## src/rtl/umi_fir_filter_pkg.sv

```systemverilog
// Shared constants for the UMI FIR register bank: register map, CTRL/STATUS bit positions
// and the commit state encoding.
package umi_fir_filter_pkg;

  localparam int unsigned CTRL_REG_ADDR   = 0;
  localparam int unsigned STATUS_REG_ADDR = 1;
  localparam int unsigned COEFF_BASE_ADDR = 2;

  localparam int CTRL_ENABLE_BIT  = 0;
  localparam int CTRL_COMMIT_BIT  = 1;
  localparam int CTRL_CLR_ERR_BIT = 2;
  localparam int CTRL_LOCK_BIT    = 3;

  localparam int STATUS_PENDING_BIT = 0;
  localparam int STATUS_ERR_BIT     = 1;
  localparam int STATUS_CNT_LSB     = 8;
  localparam int STATUS_CNT_WIDTH   = 8;

  typedef enum logic {
    COMMIT_IDLE    = 1'b0,
    COMMIT_PENDING = 1'b1
  } commit_state_t;

endpackage

```

## src/rtl/umi_fir_filter_regbank_if.sv

```systemverilog
// Register-access channel between the UMI request adapter (master) and the regbank (slave).
// Request is valid/ready; read response is valid/ready with data held until consumed.
interface umi_fir_filter_regbank_if #(
  parameter int ADDR_WIDTH = 4,
  parameter int DATA_WIDTH = 32
);
  logic                  req_valid;
  logic                  req_ready;
  logic                  req_write;
  logic [ADDR_WIDTH-1:0] req_addr;
  logic [DATA_WIDTH-1:0] req_wdata;
  logic                  rsp_valid;
  logic                  rsp_ready;
  logic [DATA_WIDTH-1:0] rsp_data;

  modport master (
    output req_valid, req_write, req_addr, req_wdata, rsp_ready,
    input  req_ready, rsp_valid, rsp_data
  );

  modport slave (
    input  req_valid, req_write, req_addr, req_wdata, rsp_ready,
    output req_ready, rsp_valid, rsp_data
  );
endinterface

```

## src/rtl/umi_fir_filter_coeff_bank.sv

```systemverilog
// Shadow/active coefficient storage: host writes land in shadow on the accept edge,
// commit copies the whole shadow bank to active in one cycle; no backpressure.
module umi_fir_filter_coeff_bank #(
  parameter int NUM_COEFF   = 8,
  parameter int COEFF_WIDTH = 16,
  parameter int IDX_W       = 3
) (
  input  logic                             clk,
  input  logic                             reset,
  input  logic                             wr_en,
  input  logic [IDX_W-1:0]                 wr_idx,
  input  logic [COEFF_WIDTH-1:0]           wr_data,
  input  logic                             commit,
  output logic [NUM_COEFF*COEFF_WIDTH-1:0] shadow,
  output logic [NUM_COEFF*COEFF_WIDTH-1:0] active
);

  always_ff @(posedge clk or posedge reset) begin
    if (reset) begin
      shadow <= '0;
      active <= '0;
    end else begin
      if (wr_en) begin
        shadow[wr_idx*COEFF_WIDTH +: COEFF_WIDTH] <= wr_data;
      end
      // Writes are refused while a commit is pending, so wr_en and commit never overlap.
      if (commit) begin
        active <= shadow;
      end
    end
  end

endmodule

```

## src/rtl/umi_fir_filter_regbank.sv

```systemverilog
// FIR control/status/coefficient regbank; reads respond 1 cycle after accept, one read outstanding,
// req_ready drops while a response is stalled. Optional write lock under UMI_FIR_REGBANK_LOCK_EN.
module umi_fir_filter_regbank
  import umi_fir_filter_pkg::*;
#(
  parameter int ADDR_WIDTH  = 4,
  parameter int DATA_WIDTH  = 32,
  parameter int NUM_COEFF   = 8,
  parameter int COEFF_WIDTH = 16
) (
  input  logic                             clk,
  input  logic                             reset,
  umi_fir_filter_regbank_if.slave          bus,
  input  logic                             filter_idle,
  output logic                             enable,
  output logic [NUM_COEFF*COEFF_WIDTH-1:0] coeff,
  output logic                             commit_done
);

  localparam int IDX_W = (NUM_COEFF > 1) ? $clog2(NUM_COEFF) : 1;

  commit_state_t               state;
  logic                        err;
  logic [STATUS_CNT_WIDTH-1:0] commit_cnt;
  logic                        rsp_valid_q;
  logic [DATA_WIDTH-1:0]       rsp_data_q;
  logic                        locked;

  logic                          pending;
  logic                          acc, rd_acc, wr_acc;
  logic                          is_ctrl, is_status, is_coeff, is_unmapped;
  logic [31:0]                   addr_ext, coeff_off;
  logic [IDX_W-1:0]              coeff_idx;
  logic                          ctrl_wr, coeff_wr, clr_err, err_set, commit_req, commit_fire;
  logic [NUM_COEFF*COEFF_WIDTH-1:0] shadow;
  logic [COEFF_WIDTH-1:0]        shadow_word;
  logic [DATA_WIDTH-1:0]         rd_data;
  logic                          unused_bits;

  assign pending  = (state == COMMIT_PENDING);
  assign bus.req_ready = !(rsp_valid_q && !bus.rsp_ready);
  assign bus.rsp_valid = rsp_valid_q;
  assign bus.rsp_data  = rsp_data_q;

  assign acc    = bus.req_valid && bus.req_ready;
  assign rd_acc = acc && !bus.req_write;
  assign wr_acc = acc && bus.req_write;

  assign addr_ext    = 32'(bus.req_addr);
  assign coeff_off   = addr_ext - COEFF_BASE_ADDR;
  assign coeff_idx   = coeff_off[IDX_W-1:0];
  assign is_ctrl     = (addr_ext == CTRL_REG_ADDR);
  assign is_status   = (addr_ext == STATUS_REG_ADDR);
  assign is_coeff    = (addr_ext >= COEFF_BASE_ADDR) && (addr_ext < COEFF_BASE_ADDR + NUM_COEFF);
  assign is_unmapped = !is_ctrl && !is_status && !is_coeff;
  assign unused_bits = ^{bus.req_wdata, coeff_off};

  // clr_err is honoured even when locked; every other write under lock is refused and flagged.
  assign clr_err    = wr_acc && is_ctrl && bus.req_wdata[CTRL_CLR_ERR_BIT];
  assign ctrl_wr    = wr_acc && is_ctrl && !locked;
  assign coeff_wr   = wr_acc && is_coeff && !locked && !pending;
  assign commit_req = ctrl_wr && bus.req_wdata[CTRL_COMMIT_BIT];
  assign err_set    = (acc && is_unmapped)
                   || (wr_acc && is_status)
                   || (wr_acc && is_coeff && pending)
                   || (wr_acc && locked && !clr_err);
  assign commit_fire = pending && filter_idle;

`ifdef UMI_FIR_REGBANK_LOCK_EN
  logic lock;
  assign locked = lock;

  always_ff @(posedge clk or posedge reset) begin
    if (reset) begin
      lock <= 1'b0;
    end else if (ctrl_wr && bus.req_wdata[CTRL_LOCK_BIT]) begin
      lock <= 1'b1;
    end
  end
`else
  assign locked = 1'b0;
`endif

  umi_fir_filter_coeff_bank #(
    .NUM_COEFF   (NUM_COEFF),
    .COEFF_WIDTH (COEFF_WIDTH),
    .IDX_W       (IDX_W)
  ) u_coeff_bank (
    .clk     (clk),
    .reset   (reset),
    .wr_en   (coeff_wr),
    .wr_idx  (coeff_idx),
    .wr_data (bus.req_wdata[COEFF_WIDTH-1:0]),
    .commit  (commit_fire),
    .shadow  (shadow),
    .active  (coeff)
  );

  assign shadow_word = shadow[coeff_idx*COEFF_WIDTH +: COEFF_WIDTH];

  always_comb begin
    rd_data = '0;
    if (is_ctrl) begin
      rd_data[CTRL_ENABLE_BIT] = enable;
`ifdef UMI_FIR_REGBANK_LOCK_EN
      rd_data[CTRL_LOCK_BIT] = lock;
`endif
    end else if (is_status) begin
      rd_data[STATUS_PENDING_BIT] = pending;
      rd_data[STATUS_ERR_BIT]     = err;
      rd_data[STATUS_CNT_LSB +: STATUS_CNT_WIDTH] = commit_cnt;
    end else if (is_coeff) begin
      rd_data[COEFF_WIDTH-1:0] = shadow_word;
    end
  end

  always_ff @(posedge clk or posedge reset) begin
    if (reset) begin
      rsp_valid_q <= 1'b0;
      rsp_data_q  <= '0;
    end else if (rd_acc) begin
      rsp_valid_q <= 1'b1;
      rsp_data_q  <= rd_data;
    end else if (bus.rsp_ready) begin
      rsp_valid_q <= 1'b0;
    end
  end

  always_ff @(posedge clk or posedge reset) begin
    if (reset) begin
      enable <= 1'b0;
      err    <= 1'b0;
    end else begin
      if (ctrl_wr) begin
        enable <= bus.req_wdata[CTRL_ENABLE_BIT];
      end
      if (err_set) begin
        err <= 1'b1;
      end else if (clr_err) begin
        err <= 1'b0;
      end
    end
  end

  always_ff @(posedge clk or posedge reset) begin
    if (reset) begin
      state       <= COMMIT_IDLE;
      commit_done <= 1'b0;
      commit_cnt  <= '0;
    end else begin
      commit_done <= 1'b0;
      case (state)
        COMMIT_IDLE: begin
          if (commit_req) begin
            state <= COMMIT_PENDING;
          end
        end
        COMMIT_PENDING: begin
          if (filter_idle) begin
            state       <= COMMIT_IDLE;
            commit_done <= 1'b1;
            commit_cnt  <= commit_cnt + 1'b1;
          end
        end
        default: state <= COMMIT_IDLE;
      endcase
    end
  end

endmodule

```

## src/flat_wrapper.sv

```systemverilog
// flat-port wrapper written by rule: the top's interface ports become plain ports
module umi_fir_filter_regbank_flat import umi_fir_filter_pkg::*;
#(
  parameter int ADDR_WIDTH  = 4,
  parameter int DATA_WIDTH  = 32,
  parameter int NUM_COEFF   = 8,
  parameter int COEFF_WIDTH = 16
)
  (clk, reset, filter_idle, enable, coeff, commit_done, bus_req_valid, bus_req_write, bus_req_addr, bus_req_wdata, bus_rsp_ready, bus_req_ready, bus_rsp_valid, bus_rsp_data);
  umi_fir_filter_regbank_if #(.ADDR_WIDTH(ADDR_WIDTH), .DATA_WIDTH(DATA_WIDTH)) bus_i ();
  input  logic clk;
  input  logic reset;
  input  logic filter_idle;
  output logic enable;
  output logic [NUM_COEFF*COEFF_WIDTH-1:0] coeff;
  output logic commit_done;
  input wire logic [$bits(bus_i.req_valid)-1:0] bus_req_valid;
  input wire logic [$bits(bus_i.req_write)-1:0] bus_req_write;
  input wire logic [$bits(bus_i.req_addr)-1:0] bus_req_addr;
  input wire logic [$bits(bus_i.req_wdata)-1:0] bus_req_wdata;
  input wire logic [$bits(bus_i.rsp_ready)-1:0] bus_rsp_ready;
  output wire logic [$bits(bus_i.req_ready)-1:0] bus_req_ready;
  output wire logic [$bits(bus_i.rsp_valid)-1:0] bus_rsp_valid;
  output wire logic [$bits(bus_i.rsp_data)-1:0] bus_rsp_data;
  assign bus_i.req_valid = bus_req_valid;
  assign bus_i.req_write = bus_req_write;
  assign bus_i.req_addr = bus_req_addr;
  assign bus_i.req_wdata = bus_req_wdata;
  assign bus_i.rsp_ready = bus_rsp_ready;
  assign bus_req_ready = bus_i.req_ready;
  assign bus_rsp_valid = bus_i.rsp_valid;
  assign bus_rsp_data = bus_i.rsp_data;
  umi_fir_filter_regbank #(.ADDR_WIDTH(ADDR_WIDTH), .DATA_WIDTH(DATA_WIDTH), .NUM_COEFF(NUM_COEFF), .COEFF_WIDTH(COEFF_WIDTH)) u_core (.clk(clk), .reset(reset), .bus(bus_i), .filter_idle(filter_idle), .enable(enable), .coeff(coeff), .commit_done(commit_done));
endmodule
```

## config.mk

```make
export PLATFORM = ihp-sg13g2
export DESIGN_NAME = umi_fir_filter_regbank_flat
export DESIGN_NICKNAME = d
export VERILOG_FILES = /design/src/rtl/umi_fir_filter_pkg.sv /design/src/rtl/umi_fir_filter_regbank_if.sv /design/src/rtl/umi_fir_filter_coeff_bank.sv /design/src/rtl/umi_fir_filter_regbank.sv /design/src/flat_wrapper.sv
export SDC_FILE = /design/constraint.sdc
export NUM_CORES = 1
export LEC_CHECK = 0
export ABC_AREA = 1
export BUFFER_PORTS_ARGS = -buffer_cell sg13g2_buf_2
export CAP_MARGIN = 30
export CORE_MARGIN = 30
export CORE_UTILIZATION = 38
export CTS_CLUSTER_SIZE = 7
export DETAILED_ROUTE_END_ITERATION = 12
export PLACE_DENSITY_LB_ADDON = 0.25
export RECOVER_POWER = 50
export SETUP_SLACK_MARGIN = 0.1
export SYNTH_ARGS = -nofsm -noshare
export SYNTH_HDL_FRONTEND = slang
export SYNTH_HIERARCHICAL = 1
export SYNTH_SLANG_ARGS = --single-unit
```

## constraint.sdc

```tcl
create_clock -name clk -period 14.15 [get_ports clk]
set_input_delay 2.1225 -clock clk [delete_from_list [all_inputs] [get_ports clk]]
set_output_delay 2.1225 -clock clk [all_outputs]
set_load 0.02 [all_outputs]
```

## ihp-sg13g2_excerpts/config.mk

```make
# Excerpt of ihp-sg13g2/config.mk
# The design's config.mk overrides what is set with ?=.
export DONT_USE_CELLS += \
sg13g2_lgcp_1 \
sg13g2_sighold \
sg13g2_slgcp_1 \
sg13g2_dfrbp_2
export IO_PLACER_V ?= Metal2
export IO_PLACER_H ?= Metal3
export CORE_MARGIN ?= 17.5
export PLACE_DENSITY ?= 0.65
export MIN_ROUTING_LAYER    ?= Metal2
export MAX_ROUTING_LAYER    ?= Metal5
```

## ihp-sg13g2_excerpts/tech.lef

```lef
# Excerpt of ihp-sg13g2/lef/sg13g2_tech.lef
LAYER Metal1
  TYPE ROUTING ;
  DIRECTION HORIZONTAL ;
  PITCH 0.42 ;
  WIDTH 0.16 ;
END Metal1
LAYER Metal2
  TYPE ROUTING ;
  DIRECTION VERTICAL ;
  PITCH 0.48 ;
  WIDTH 0.20 ;
END Metal2
LAYER Metal3
  TYPE ROUTING ;
  DIRECTION HORIZONTAL ;
  PITCH 0.42 ;
  WIDTH 0.20 ;
END Metal3
LAYER Metal4
  TYPE ROUTING ;
  DIRECTION VERTICAL ;
  PITCH 0.48 ;
  WIDTH 0.20 ;
END Metal4
LAYER Metal5
  TYPE ROUTING ;
  DIRECTION HORIZONTAL ;
  PITCH 0.42 ;
  WIDTH 0.20 ;
END Metal5
# Excerpt of ihp-sg13g2/lef/sg13g2_stdcell.lef
SITE CoreSite
  CLASS CORE ;
  SIZE 0.48 BY 3.78 ;
END CoreSite
```

## ihp-sg13g2_excerpts/setRC.tcl

```tcl
# Excerpt of ihp-sg13g2/setRC.tcl
# kohm/um and pF/um, for estimates until the routed wires are extracted.
set_layer_rc -layer Metal2 -resistance 2.53519E-03 -capacitance 1.69121E-04
set_layer_rc -layer Metal3 -resistance 1.54329E-03 -capacitance 1.82832E-04
set_layer_rc -layer Metal4 -resistance 6.31424E-04 -capacitance 1.66454E-04
set_layer_rc -layer Metal5 -resistance 6.84051E-04 -capacitance 8.57431E-05
set_wire_rc -signal -resistance 2.07259E-03 -capacitance 1.73072E-04
set_wire_rc -clock -resistance 2.48603E-03 -capacitance 1.44812E-04
```

## ihp-sg13g2_excerpts/cells.lib

```liberty
/* Excerpt of the cell library that the flow read, with its values unchanged. Cells: for some kinds
   of gate, the type with the most instances after synthesis of the first run. Some cells of the
   worst setup path after layout of the first run are included. Some of that path's arcs have their
   delay table, with only the index points near the path's slews and loads. Everything else is left
   out. */
/* ihp-sg13g2/lib/sg13g2_stdcell_typ_1p20V_25C.lib */
library (sg13g2_stdcell_typ_1p20V_25C) {
  delay_model : table_lookup;
  capacitive_load_unit (1,pf);
  leakage_power_unit : "1pW";
  time_unit : "1ns";
  voltage_unit : "1V";
  nom_temperature : 25;
  nom_voltage : 1.2;
  operating_conditions (sg13g2_stdcell_typ_1p20V_25C) {
    process : 1;
    temperature : 25;
    voltage : 1.2;
  }
  lu_table_template (TIMING_DELAY_7x7ds1) {
    variable_1 : input_net_transition;
    variable_2 : total_output_net_capacitance;
  }
  cell (sg13g2_a21oi_1) {
    area : 9.072;
    cell_leakage_power : 114.477;
    pin (Y) {
      direction : "output";
      function : "!((A1*A2)+B1)";
    }
    pin (A1) {
      direction : "input";
      capacitance : 0.00301392;
    }
    pin (A2) {
      direction : "input";
      capacitance : 0.00304949;
    }
    pin (B1) {
      direction : "input";
      capacitance : 0.00287829;
    }
  }
  cell (sg13g2_buf_2) {
    area : 9.072;
    pin (X) {
      direction : "output";
      function : "A";
      timing () {
        related_pin : "A";
        timing_sense : positive_unate;
        timing_type : combinational;
        cell_fall (TIMING_DELAY_7x7ds1) {
          index_1 ("0.0186, 0.0966, 0.174");
          index_2 ("0.001, 0.0468, 0.078");
          values ( \
            "0.0610477, 0.122568, 0.157706", \
            "0.0973287, 0.160149, 0.195372", \
            "0.121182, 0.185907, 0.221283" \
          );
        }
      }
    }
    pin (A) {
      direction : "input";
      capacitance : 0.00261926;
    }
  }
  cell (sg13g2_dfrbpq_1) {
    area : 48.9888;
    cell_leakage_power : 510.516;
    pin (Q) {
      direction : "output";
      function : "IQ";
    }
    pin (CLK) {
      direction : "input";
      capacitance : 0.00276968;
    }
    pin (D) {
      direction : "input";
      capacitance : 0.00141962;
    }
    pin (RESET_B) {
      direction : "input";
      capacitance : 0.00508666;
    }
    ff (IQ,IQN) {
      clear : "RESET_B'";
      clocked_on : "CLK";
      next_state : "D";
    }
  }
  cell (sg13g2_inv_1) {
    area : 5.4432;
    cell_leakage_power : 63.0032;
    pin (Y) {
      direction : "output";
      function : "!(A)";
      timing () {
        related_pin : "A";
        timing_sense : negative_unate;
        timing_type : combinational;
        cell_rise (TIMING_DELAY_7x7ds1) {
          index_1 ("0.0186, 0.0966");
          index_2 ("0.001, 0.0234, 0.039");
          values ( \
            "0.0205647, 0.0848969, 0.128137", \
            "0.0398334, 0.127379, 0.172342" \
          );
        }
      }
    }
    pin (A) {
      direction : "input";
      capacitance : 0.00286745;
    }
  }
  cell (sg13g2_nand2_1) {
    area : 7.2576;
    cell_leakage_power : 81.2456;
    pin (Y) {
      direction : "output";
      function : "!(A*B)";
      timing () {
        related_pin : "A";
        timing_sense : negative_unate;
        timing_type : combinational;
        cell_fall (TIMING_DELAY_7x7ds1) {
          index_1 ("0.0186, 0.0966");
          index_2 ("0.001, 0.0234");
          values ( \
            "0.0301493, 0.124142", \
            "0.0529312, 0.165599" \
          );
        }
      }
    }
    pin (A) {
      direction : "input";
      capacitance : 0.00288593;
    }
    pin (B) {
      direction : "input";
      capacitance : 0.00297812;
    }
  }
  cell (sg13g2_nor2_1) {
    area : 7.2576;
    cell_leakage_power : 82.9235;
    pin (Y) {
      direction : "output";
      function : "!(A+B)";
    }
    pin (A) {
      direction : "input";
      capacitance : 0.00304068;
    }
    pin (B) {
      direction : "input";
      capacitance : 0.00291906;
    }
  }
}
```

# Word level (Yosys, flattened, before mapping)
# Index checks and enable logic that the tools add are counted.
# word_totals
reg_bits	285
input_bits	42
output_inout_bits	164
wordCells	64
# op_classes
add_sub_neg	3
magnitude_cmp	2
n_eq_ne	1
shifts	3
mux	16
bitwise	1
reduce_logical	29
# ops
cell	count
bitwise mux 128 bit	1
variable shift 16 x 34 -> 128 bit, first input constant	1
variable part select 128 x 8 -> 16 bit	1
variable part select 16 x 34 -> 128 bit	1
negation 7 -> 34 bit	1
zero test 32 bit	1
logical AND 1 bit	16
two-way mux 16 bit	1
two-way mux 15 bit	1
two-way mux 1 bit	9
adder 8 x 1 -> 8 bit, second input constant	1
two-way mux 8 bit	1
zero test 1 bit	7
two-way mux 6 bit	1
== test 4 x 1 -> 1 bit, second input constant	1
>= comparator 4 x 2 -> 1 bit, second input constant	1
less-than comparator 4 bit, second input constant	1
nonzero test 2 bit	2
subtractor 3 x 2 -> 3 bit, second input constant	1
logical OR 1 bit	2
two-way mux 2 bit	1
case mux 1 bit (2 select lines)	1
AND reduction 2 bit	1
NOT 1 bit	1

# Longest topological paths before layout
# Gate-level depths: netlist of the first run.
# depth
depth_word	9
depth_mapped	12
ltp_nobuf	10

# Cells and area by module
# Netlist of the first run, hierarchy kept.
# modules_own_cells
module	n_inst	cells_per_inst	area_each_um2	seq_area_each_um2
umi_fir_filter_coeff_bank	1	925	18824.4	12541.1
umi_fir_filter_regbank	1	415	4661.0	1420.7

# Worst setup path before layout of the first run
# No wires, ideal clock.
# synth_path
kind	in2out
start	input bus_rsp_ready
end	output bus_req_ready
arrival_time_ps	2278
required_time_ps	12027
path_slack_ps	9749
stages	2
cell_sequence	inv_1 > nand2_1
# synth_via
elab_chain_len	3
# synth_lines
item	line	source
start, declared	flat_wrapper.sv:21	input wire logic [$bits(bus_i.rsp_ready)-1:0] bus_rsp_ready;
zero test 1 bit	umi_fir_filter_regbank.sv:41	assign bus.req_ready = !(rsp_valid_q && !bus.rsp_ready);
logical AND 1 bit	umi_fir_filter_regbank.sv:41	
zero test 1 bit	umi_fir_filter_regbank.sv:41	
end, declared	flat_wrapper.sv:22	output wire logic [$bits(bus_i.req_ready)-1:0] bus_req_ready;
# No other way between the ends.

# Worst setup path after layout of the first run
# Same ends and word-level chain as after synthesis.

# Cells and area after synthesis of the first run, for the excerpt's cell types
# synth_cell_usage
cell_type	count	total_area_um2
dfrbpq_1	285	13961.8
nand2_1	247	1792.6
a21oi_1	124	1124.9
nor2_1	109	791.1
inv_1	108	587.9
buf_2	42	381.0
other types (21)	425	4846.1
total	1340	23485.4

# Worst setup path after layout of the first run, arc by arc
# Loads are pin plus wire capacitance. Wire resistance can move a delay away from a plain table lookup.
# layout_launch
kind	in2out
port_arrival_ns	2.1225
# layout_path_arcs
cell_type	pins	edges	input_wire_delay_ns	in_slew_ns	fanout	output_load_pF	cell_delay_ns	out_arrival_ns
buf_2	A->X	fall->fall	0.0001	0.0001	1	0.0035	0.0558	2.1784
inv_1	A->Y	fall->rise	0.0000	0.0186	2	0.0072	0.0384	2.2168
nand2_1	A->Y	rise->fall	0.0000	0.0359	2	0.0072	0.0624	2.2792
buf_2	A->X	fall->fall	0.0000	0.0542	1	0.0256	0.1106	2.3898
# layout_path_end
arrival_time_ns	2.3903
required_time_ns	12.0275
path_slack_ns	9.6372

==> results.toml, run 1 <==
[layout]
num_antenna_cells = 0
num-nets-final = 1677
syn_to_final_growth_pct = 16.10
seq_area_mm2 = 0.01396
multi_input_area_mm2 = 0.007646
drive_above_1_share = 0.07069
fillers = 3698

[die]
dieArea_mm2 = 0.09524
core_mm2 = 0.06097
io-pin-count = 206
start_util = 0.3852
die_w_um = 308.6
row_count = 65
n_tap_cell = 0
die_height_um = 308.6

[clock_network]
path_clk_slew_ns = 0.02
cts_hold_buf = 0
cts_buffer_depth = 3
cts_setup_buffers = 0
clk_latency_ns = 0.32
root_buffer = "buf_8"
cts.htree.levels = 3
cts_inserted_buffers = 50
cts_tree = "built"
cts.sink_count = 285
ctsResizeCount = 0

[hold_path]
hold_class = "register to register"

[power_and_ir_drop]
ir_worst_vdd_v = 0.002750
pwr_density_cell_mw_per_mm2 = 100.9
cellLeakagePower_nw = 2251

[place]
place_congestion = 0.5178
portBuffers = 173
hpwlAfterDp_um = 45500

[synthesis]
syn-cell-area_mm2 = 0.02349
ys_seq_area_frac = 0.5945
ys_warn_count = 5
synth_area_per_cell_um2 = 17.53
ys_types = 27
synthCells = 1340
ys_ff_latch = 285
synth_ff_type = "dfrbpq_1"

[global_route]
use_metal2 = 0.1852
use_metal4 = 0.0007213
grt_max_degree = 9
grt_pass1_wl_um = 82810
antenna_found_initial = 0
grt-busiest-layer = "Metal2"
grt-ovfl-total = 0
grt_util_metal3 = 0.1334
grtUsageTotal = 0.07860
grt_pass1_vias = 10410

[timing]
slew_violations = 0
final.setup.tns_ns = 0
relSlewSlack = 0.7968
worstMarginPinSlew_ns = 0.5096
fmax_mhz = 221.6
holdWs_ns = 0.2899
hold_viol_final = 0
rsz0062_at_grt = "no"
post-route-min-period_ns = 4.513
drv_fanout = 0
clock_skew_ns = 0.005899
setup-violations-final = 0
timing.final.crit_share = 0.3189

[drt]
drc_errors = 0
via_count = 10150
drt_iter0_markers = 563
ant_nets = 0
wl_per_cell_um = 35.27
dr.pass1.iters = 7
wirelength_um = 57880
via_per_inst = 6.185

[setup_path]
crit_fanout = 2
crit_required_ns = 12.03
path_class = "input pin to primary output"
cp-start-kind = "input pin"
crit_arrival_ns = 2.39
cp-end-kind = "primary output"

[run_status]
status = "finished, final reports clean"

[job]
drv_cap = 0
==> worst paths after layout <==
path	start	end	slack (ns)	cells after the start
max in group asynchronous	reset	u_core/u_coeff_bank/active[80]	10.57	8
worst max-delay path	bus_rsp_ready	bus_req_ready	9.64	4
worst max register to register	u_core/bus.rsp_valid	u_core/u_coeff_bank/shadow[29]	11.98	12
worst min register to register	u_core/commit_cnt[6]	u_core/commit_cnt[6]	0.29	1
min in group asynchronous	reset	u_core/bus.rsp_data[8]	2.09	2
worst min-delay path	u_core/commit_cnt[6]	u_core/commit_cnt[6]	0.29	1
==> cells in the mapped netlist (all sizes together) (8+ instances only) <==
cell type	n	share of area
nor3	8	0.0031
nor2b	21	0.0083
nor2	117	0.037
nand2b	21	0.0081
mux2	65	0.050
a21oi	124	0.048
nand3	84	0.032
o21ai	78	0.030
buf	109	0.052
dfrbpq	285	0.59
nand2	267	0.086
inv	114	0.028
nand4	33	0.015
==> sequential cells by signal (all words and copies together), names as in the netlist <==
| signal | count |
|---|---|
| u_core/enable | 1 |
| u_core/pending | 1 |
| u_core/commit_done | 1 |
| u_core/bus.rsp_valid | 1 |
| u_core/bus.rsp_data | 16 |
| u_core/commit_cnt | 8 |
| u_core/u_coeff_bank/shadow | 128 |
| u_core/err | 1 |
| u_core/u_coeff_bank/active | 128 |
==> where the power goes <==
| part | total (W) | switching (W) | internal (W) |
|---|---|---|---|
| registers | 0.00151 | 0.0000998 | 0.00141 |
| logic | 0.000446 | 0.000287 | 0.000160 |
| clock network | 0.000790 | 0.000251 | 0.000536 |
| total | 0.00275 | 0.000638 | 0.00211 |
==> cells in the final DEF, fill, tap and decap left out, types with 16 or more instances in the layout <==
master    synthesis  final
buf_1            44    313
dfrbpq_1        285    285
nand2_1         247    248
a21oi_1         124    124
nor2_1          109    109
inv_1           108    108
nand3_1          84     84
o21ai_1          78     78
mux2_1           65     65
buf_16            1     48
nand4_1          33     33
buf_2            42     24
nand2b_1         21     21
nor2b_1          20     20
nand2_2          20     19
tielo             1     16
==> cell type report <==
cell class                      count  share of cell area
Multi-Input combinational cell    831              0.2804
Tie cell                           16            0.004259
Clock buffer                       57             0.08764
Clock inverter                      1           0.0002662
Sequential cell                   285              0.5120
Inverter                          114             0.02409
Timing Repair Buffer              337             0.09130
==> per-layer routing <==
layer	up-vias	part of all wire	routed length, um
Metal3	220	0.47	27360
Metal5	-	0	0
Metal1	5158	-	-
Metal2	4772	0.49	28630
Metal4	0	0.033	1893
==> per-stage QoR <==
stage	total power [W]	setup WS, ns	instances	util	area (um2)
after floorplan	0.001786	7.495	1355	-	23590
after global placement	0.002005	9.643	1583	0.4124	25140
after detailed placement	0.002012	9.640	1583	0.4124	25140
after CTS	0.002803	9.640	1641	0.4517	27540
after global routing	0.002861	9.620	1641	0.4472	27270
final	0.002750	9.637	1641	0.4472	27270
==> critical path: stages <==
cell	delay, ns
buf_2	0.06
inv_1	0.04
nand2_1	0.06
buf_2	0.11
==> cell families after synthesis <==
logic type / Yosys count / synth area share
buf+inv: 223 / 0.07950
simple gates: 551 / 0.1902
compound gates: 207 / 0.08034
flops: 285 / 0.5945
mux: 65 / 0.05022
other cells: 1 / 0.0003090
xor+xnor: 8 / 0.004944
Note: power is estimated with default switching activity, not from simulation.
==> inputs of run 2 (changes only) <==
--- a/config.mk
+++ b/config.mk
@@ -5,7 +5,7 @@
 export SDC_FILE = /design/constraint.sdc
 export NUM_CORES = 1
 export LEC_CHECK = 0
-export ABC_AREA = 1
+export ABC_AREA = 0
 export BUFFER_PORTS_ARGS = -buffer_cell sg13g2_buf_2
 export CAP_MARGIN = 30
 export CORE_MARGIN = 30
==> constraint.sdc (replaced) <==
create_clock -name clk -period 4.64 [get_ports clk]
set_input_delay 0.696 -clock clk [delete_from_list [all_inputs] [get_ports clk]]
set_output_delay 0.696 -clock clk [all_outputs]
set_load 0.02 [all_outputs]
==> results.toml, run 2 <==
[die]
die_height_um = 302.5
core_mm2 = 0.05853
row_count = 64
dieArea_mm2 = 0.09148
die_w_um = 302.5
n_tap_cell = 0
io-pin-count = 206
start_util = 0.3817

[clock_network]
path_clk_slew_ns = 0.02
ctsResizeCount = 0
clk_latency_ns = 0.31
cts_buffer_depth = 3
cts_setup_buffers = 0
cts_inserted_buffers = 50
root_buffer = "buf_8"
cts.htree.levels = 3
cts.sink_count = 285
cts_hold_buf = 0
cts_tree = "built"

[global_route]
grt_pass1_wl_um = 66230
grtUsageTotal = 0.06452
grt-ovfl-total = 0
antenna_found_initial = 0
grt_max_degree = 9
grt_pass1_vias = 7815

[timing]
timing.final.crit_share = 0.5223
worstMarginPinSlew_ns = 0.4221
relSlewSlack = 0.8317
fmax_mhz = 412.6
setup-violations-final = 0
hold_viol_final = 0
final.setup.tns_ns = 0
drv_fanout = 0
rsz0062_at_grt = "no"
slew_violations = 0
clock_skew_ns = 0.007255
post-route-min-period_ns = 2.424

[place]
portBuffers = 173
place_congestion = 0.5262
placed_area_mm2 = 0.02367
hpwlAfterDp_um = 35300

[layout]
multi_input_area_mm2 = 0.007223
fillers = 3287
syn_to_final_growth_pct = 15.44
stdcell_area_mm2 = 0.02579
layout_common_cells = "dfrbpq_1 (285), mux2_1 (253), buf_1 (251), buf_16 (48), nand3_1 (32)"
drive_above_1_share = 0.09699
final_common_cell = "dfrbpq_1"
num_antenna_cells = 0
seq_area_mm2 = 0.01396
num-nets-final = 1098

[setup_path]
path_class = "input pin to register"
cp-start-kind = "input pin"
crit_arrival_ns = 2.61
crit_fanout = 8
cp-end-kind = "register"
ff2ff_setup_slack_ns = 2.64
crit_required_ns = 4.83
ff2ff_path_depth = 8

[drt]
drc_errors = 0
via_count = 6859
dr_wl_metal3_um = 20580
via_per_inst = 6.459
dr.pass1.iters = 4
ant_nets = 0
wl_per_cell_um = 42.60
drt_iter0_markers = 301
wirelength_um = 45240
route.metal4.wl_um = 125
wl_metal2_um = 24530

[synthesis]
synth_area_per_cell_um2 = 28.13
synth_most_common_cell = "dfrbpq_1"
synth_area_leaders = "dfrbpq_1 (63%), mux2_1 (21%), mux4_1 (5.3%), buf_8 (1.7%), mux2_2 (1.4%)"
synth_top_cell_area_share = 0.6251
ys_warn_count = 5
ys_types = 32
syn-cell-area_mm2 = 0.02234
synthCells = 794
ys_seq_area_frac = 0.6251
synth_ff_type = "dfrbpq_1"
synth_largest_area_cell = "dfrbpq_1"
ys_ff_latch = 285
ys_top_cells_by_count = "dfrbpq_1 (285), mux2_1 (253), buf_1 (36)"

[hold_path]
whs_path_depth = 2
hold_class = "register to register"

[power_and_ir_drop]
pwr_density_cell_mw_per_mm2 = 270.6
ir_worst_vdd_v = 0.003368
cellLeakagePower_nw = 2233

[job]
drv_cap = 0

[run_status]
status = "finished, final reports clean"
==> run 2: final timing paths <==
kind | endpoint | startpoint
max in group asynchronous | u_core/u_coeff_bank/shadow[124] | reset
hold / removal | u_core/bus.rsp_data[5] | u_core/bus.rsp_data[5]
hold reg to reg | u_core/bus.rsp_data[5] | u_core/bus.rsp_data[5]
setup reg to reg | u_core/u_coeff_bank/shadow[84] | u_core/bus.rsp_valid
min in group asynchronous | u_core/bus.rsp_data[2] | reset
setup / recovery | u_core/u_coeff_bank/shadow[84] | bus_req_addr[1]
==> run 2: worst max-delay path, stage by stage <==
cell	delay, ns
buf_2	0.14
nor2_2	0.16
xnor2_1	0.21
and3_1	0.21
nand2_2	0.09
nor2_1	0.25
buf_1	0.30
buf_1	0.32
mux2_1	0.22
==> run 2: stage by stage <==
step                hold slack (ns)  utilization  power [W]  cells  worst slack (ns)
floorplan                    0.2603            -   0.004407    809             1.547
global placement             0.2734       0.4045   0.004640   1004             1.869
detailed placement           0.2811       0.4045   0.004646   1004             1.845
CTS                          0.2859       0.4455   0.007039   1062             2.189
global route                 0.2950       0.4406   0.007180   1062             2.025
finish                       0.2818       0.4406   0.006977   1062             2.216
==> run 2: final cells by class <==
| class | instances | area share |
|---|---|---|
| sequential | 285 | 0.5414 |
| multi-input combinational | 419 | 0.2801 |
| clock buffer | 57 | 0.09267 |
| timing repair buffer | 275 | 0.07909 |
| tie | 16 | 0.004503 |
| inverter | 9 | 0.001900 |
| clock inverter | 1 | 0.0002815 |
==> run 2: metal layers <==
metal   vias to the layer above  GRT usage  part of all wire
Metal2                     3234     0.1579              0.54
Metal1                     3596          -                 -
Metal3                       29     0.1054              0.45
Metal4                        0          0            0.0028
Metal5                        -          0                 0
==> run 2: logic make-up (layout without fill, tap and decap cells) <==
logic type	after synthesis	in the layout	share of synthesized area
xor+xnor	10	10	0.006498
other cells	1	16	0.0003249
buf+inv	89	342	0.05077
flops	285	285	0.6251
simple gates	92	92	0.03777
mux	300	300	0.2727
compound gates	17	17	0.006904
==> run 2: where the power goes <==
| group | internal, W | switching [W] |
|---|---|---|
| registers | 0.00383 | 0.000180 |
| logic | 0.000304 | 0.000263 |
| clock network | 0.00164 | 0.000760 |
| total | 0.00577 | 0.00120 |
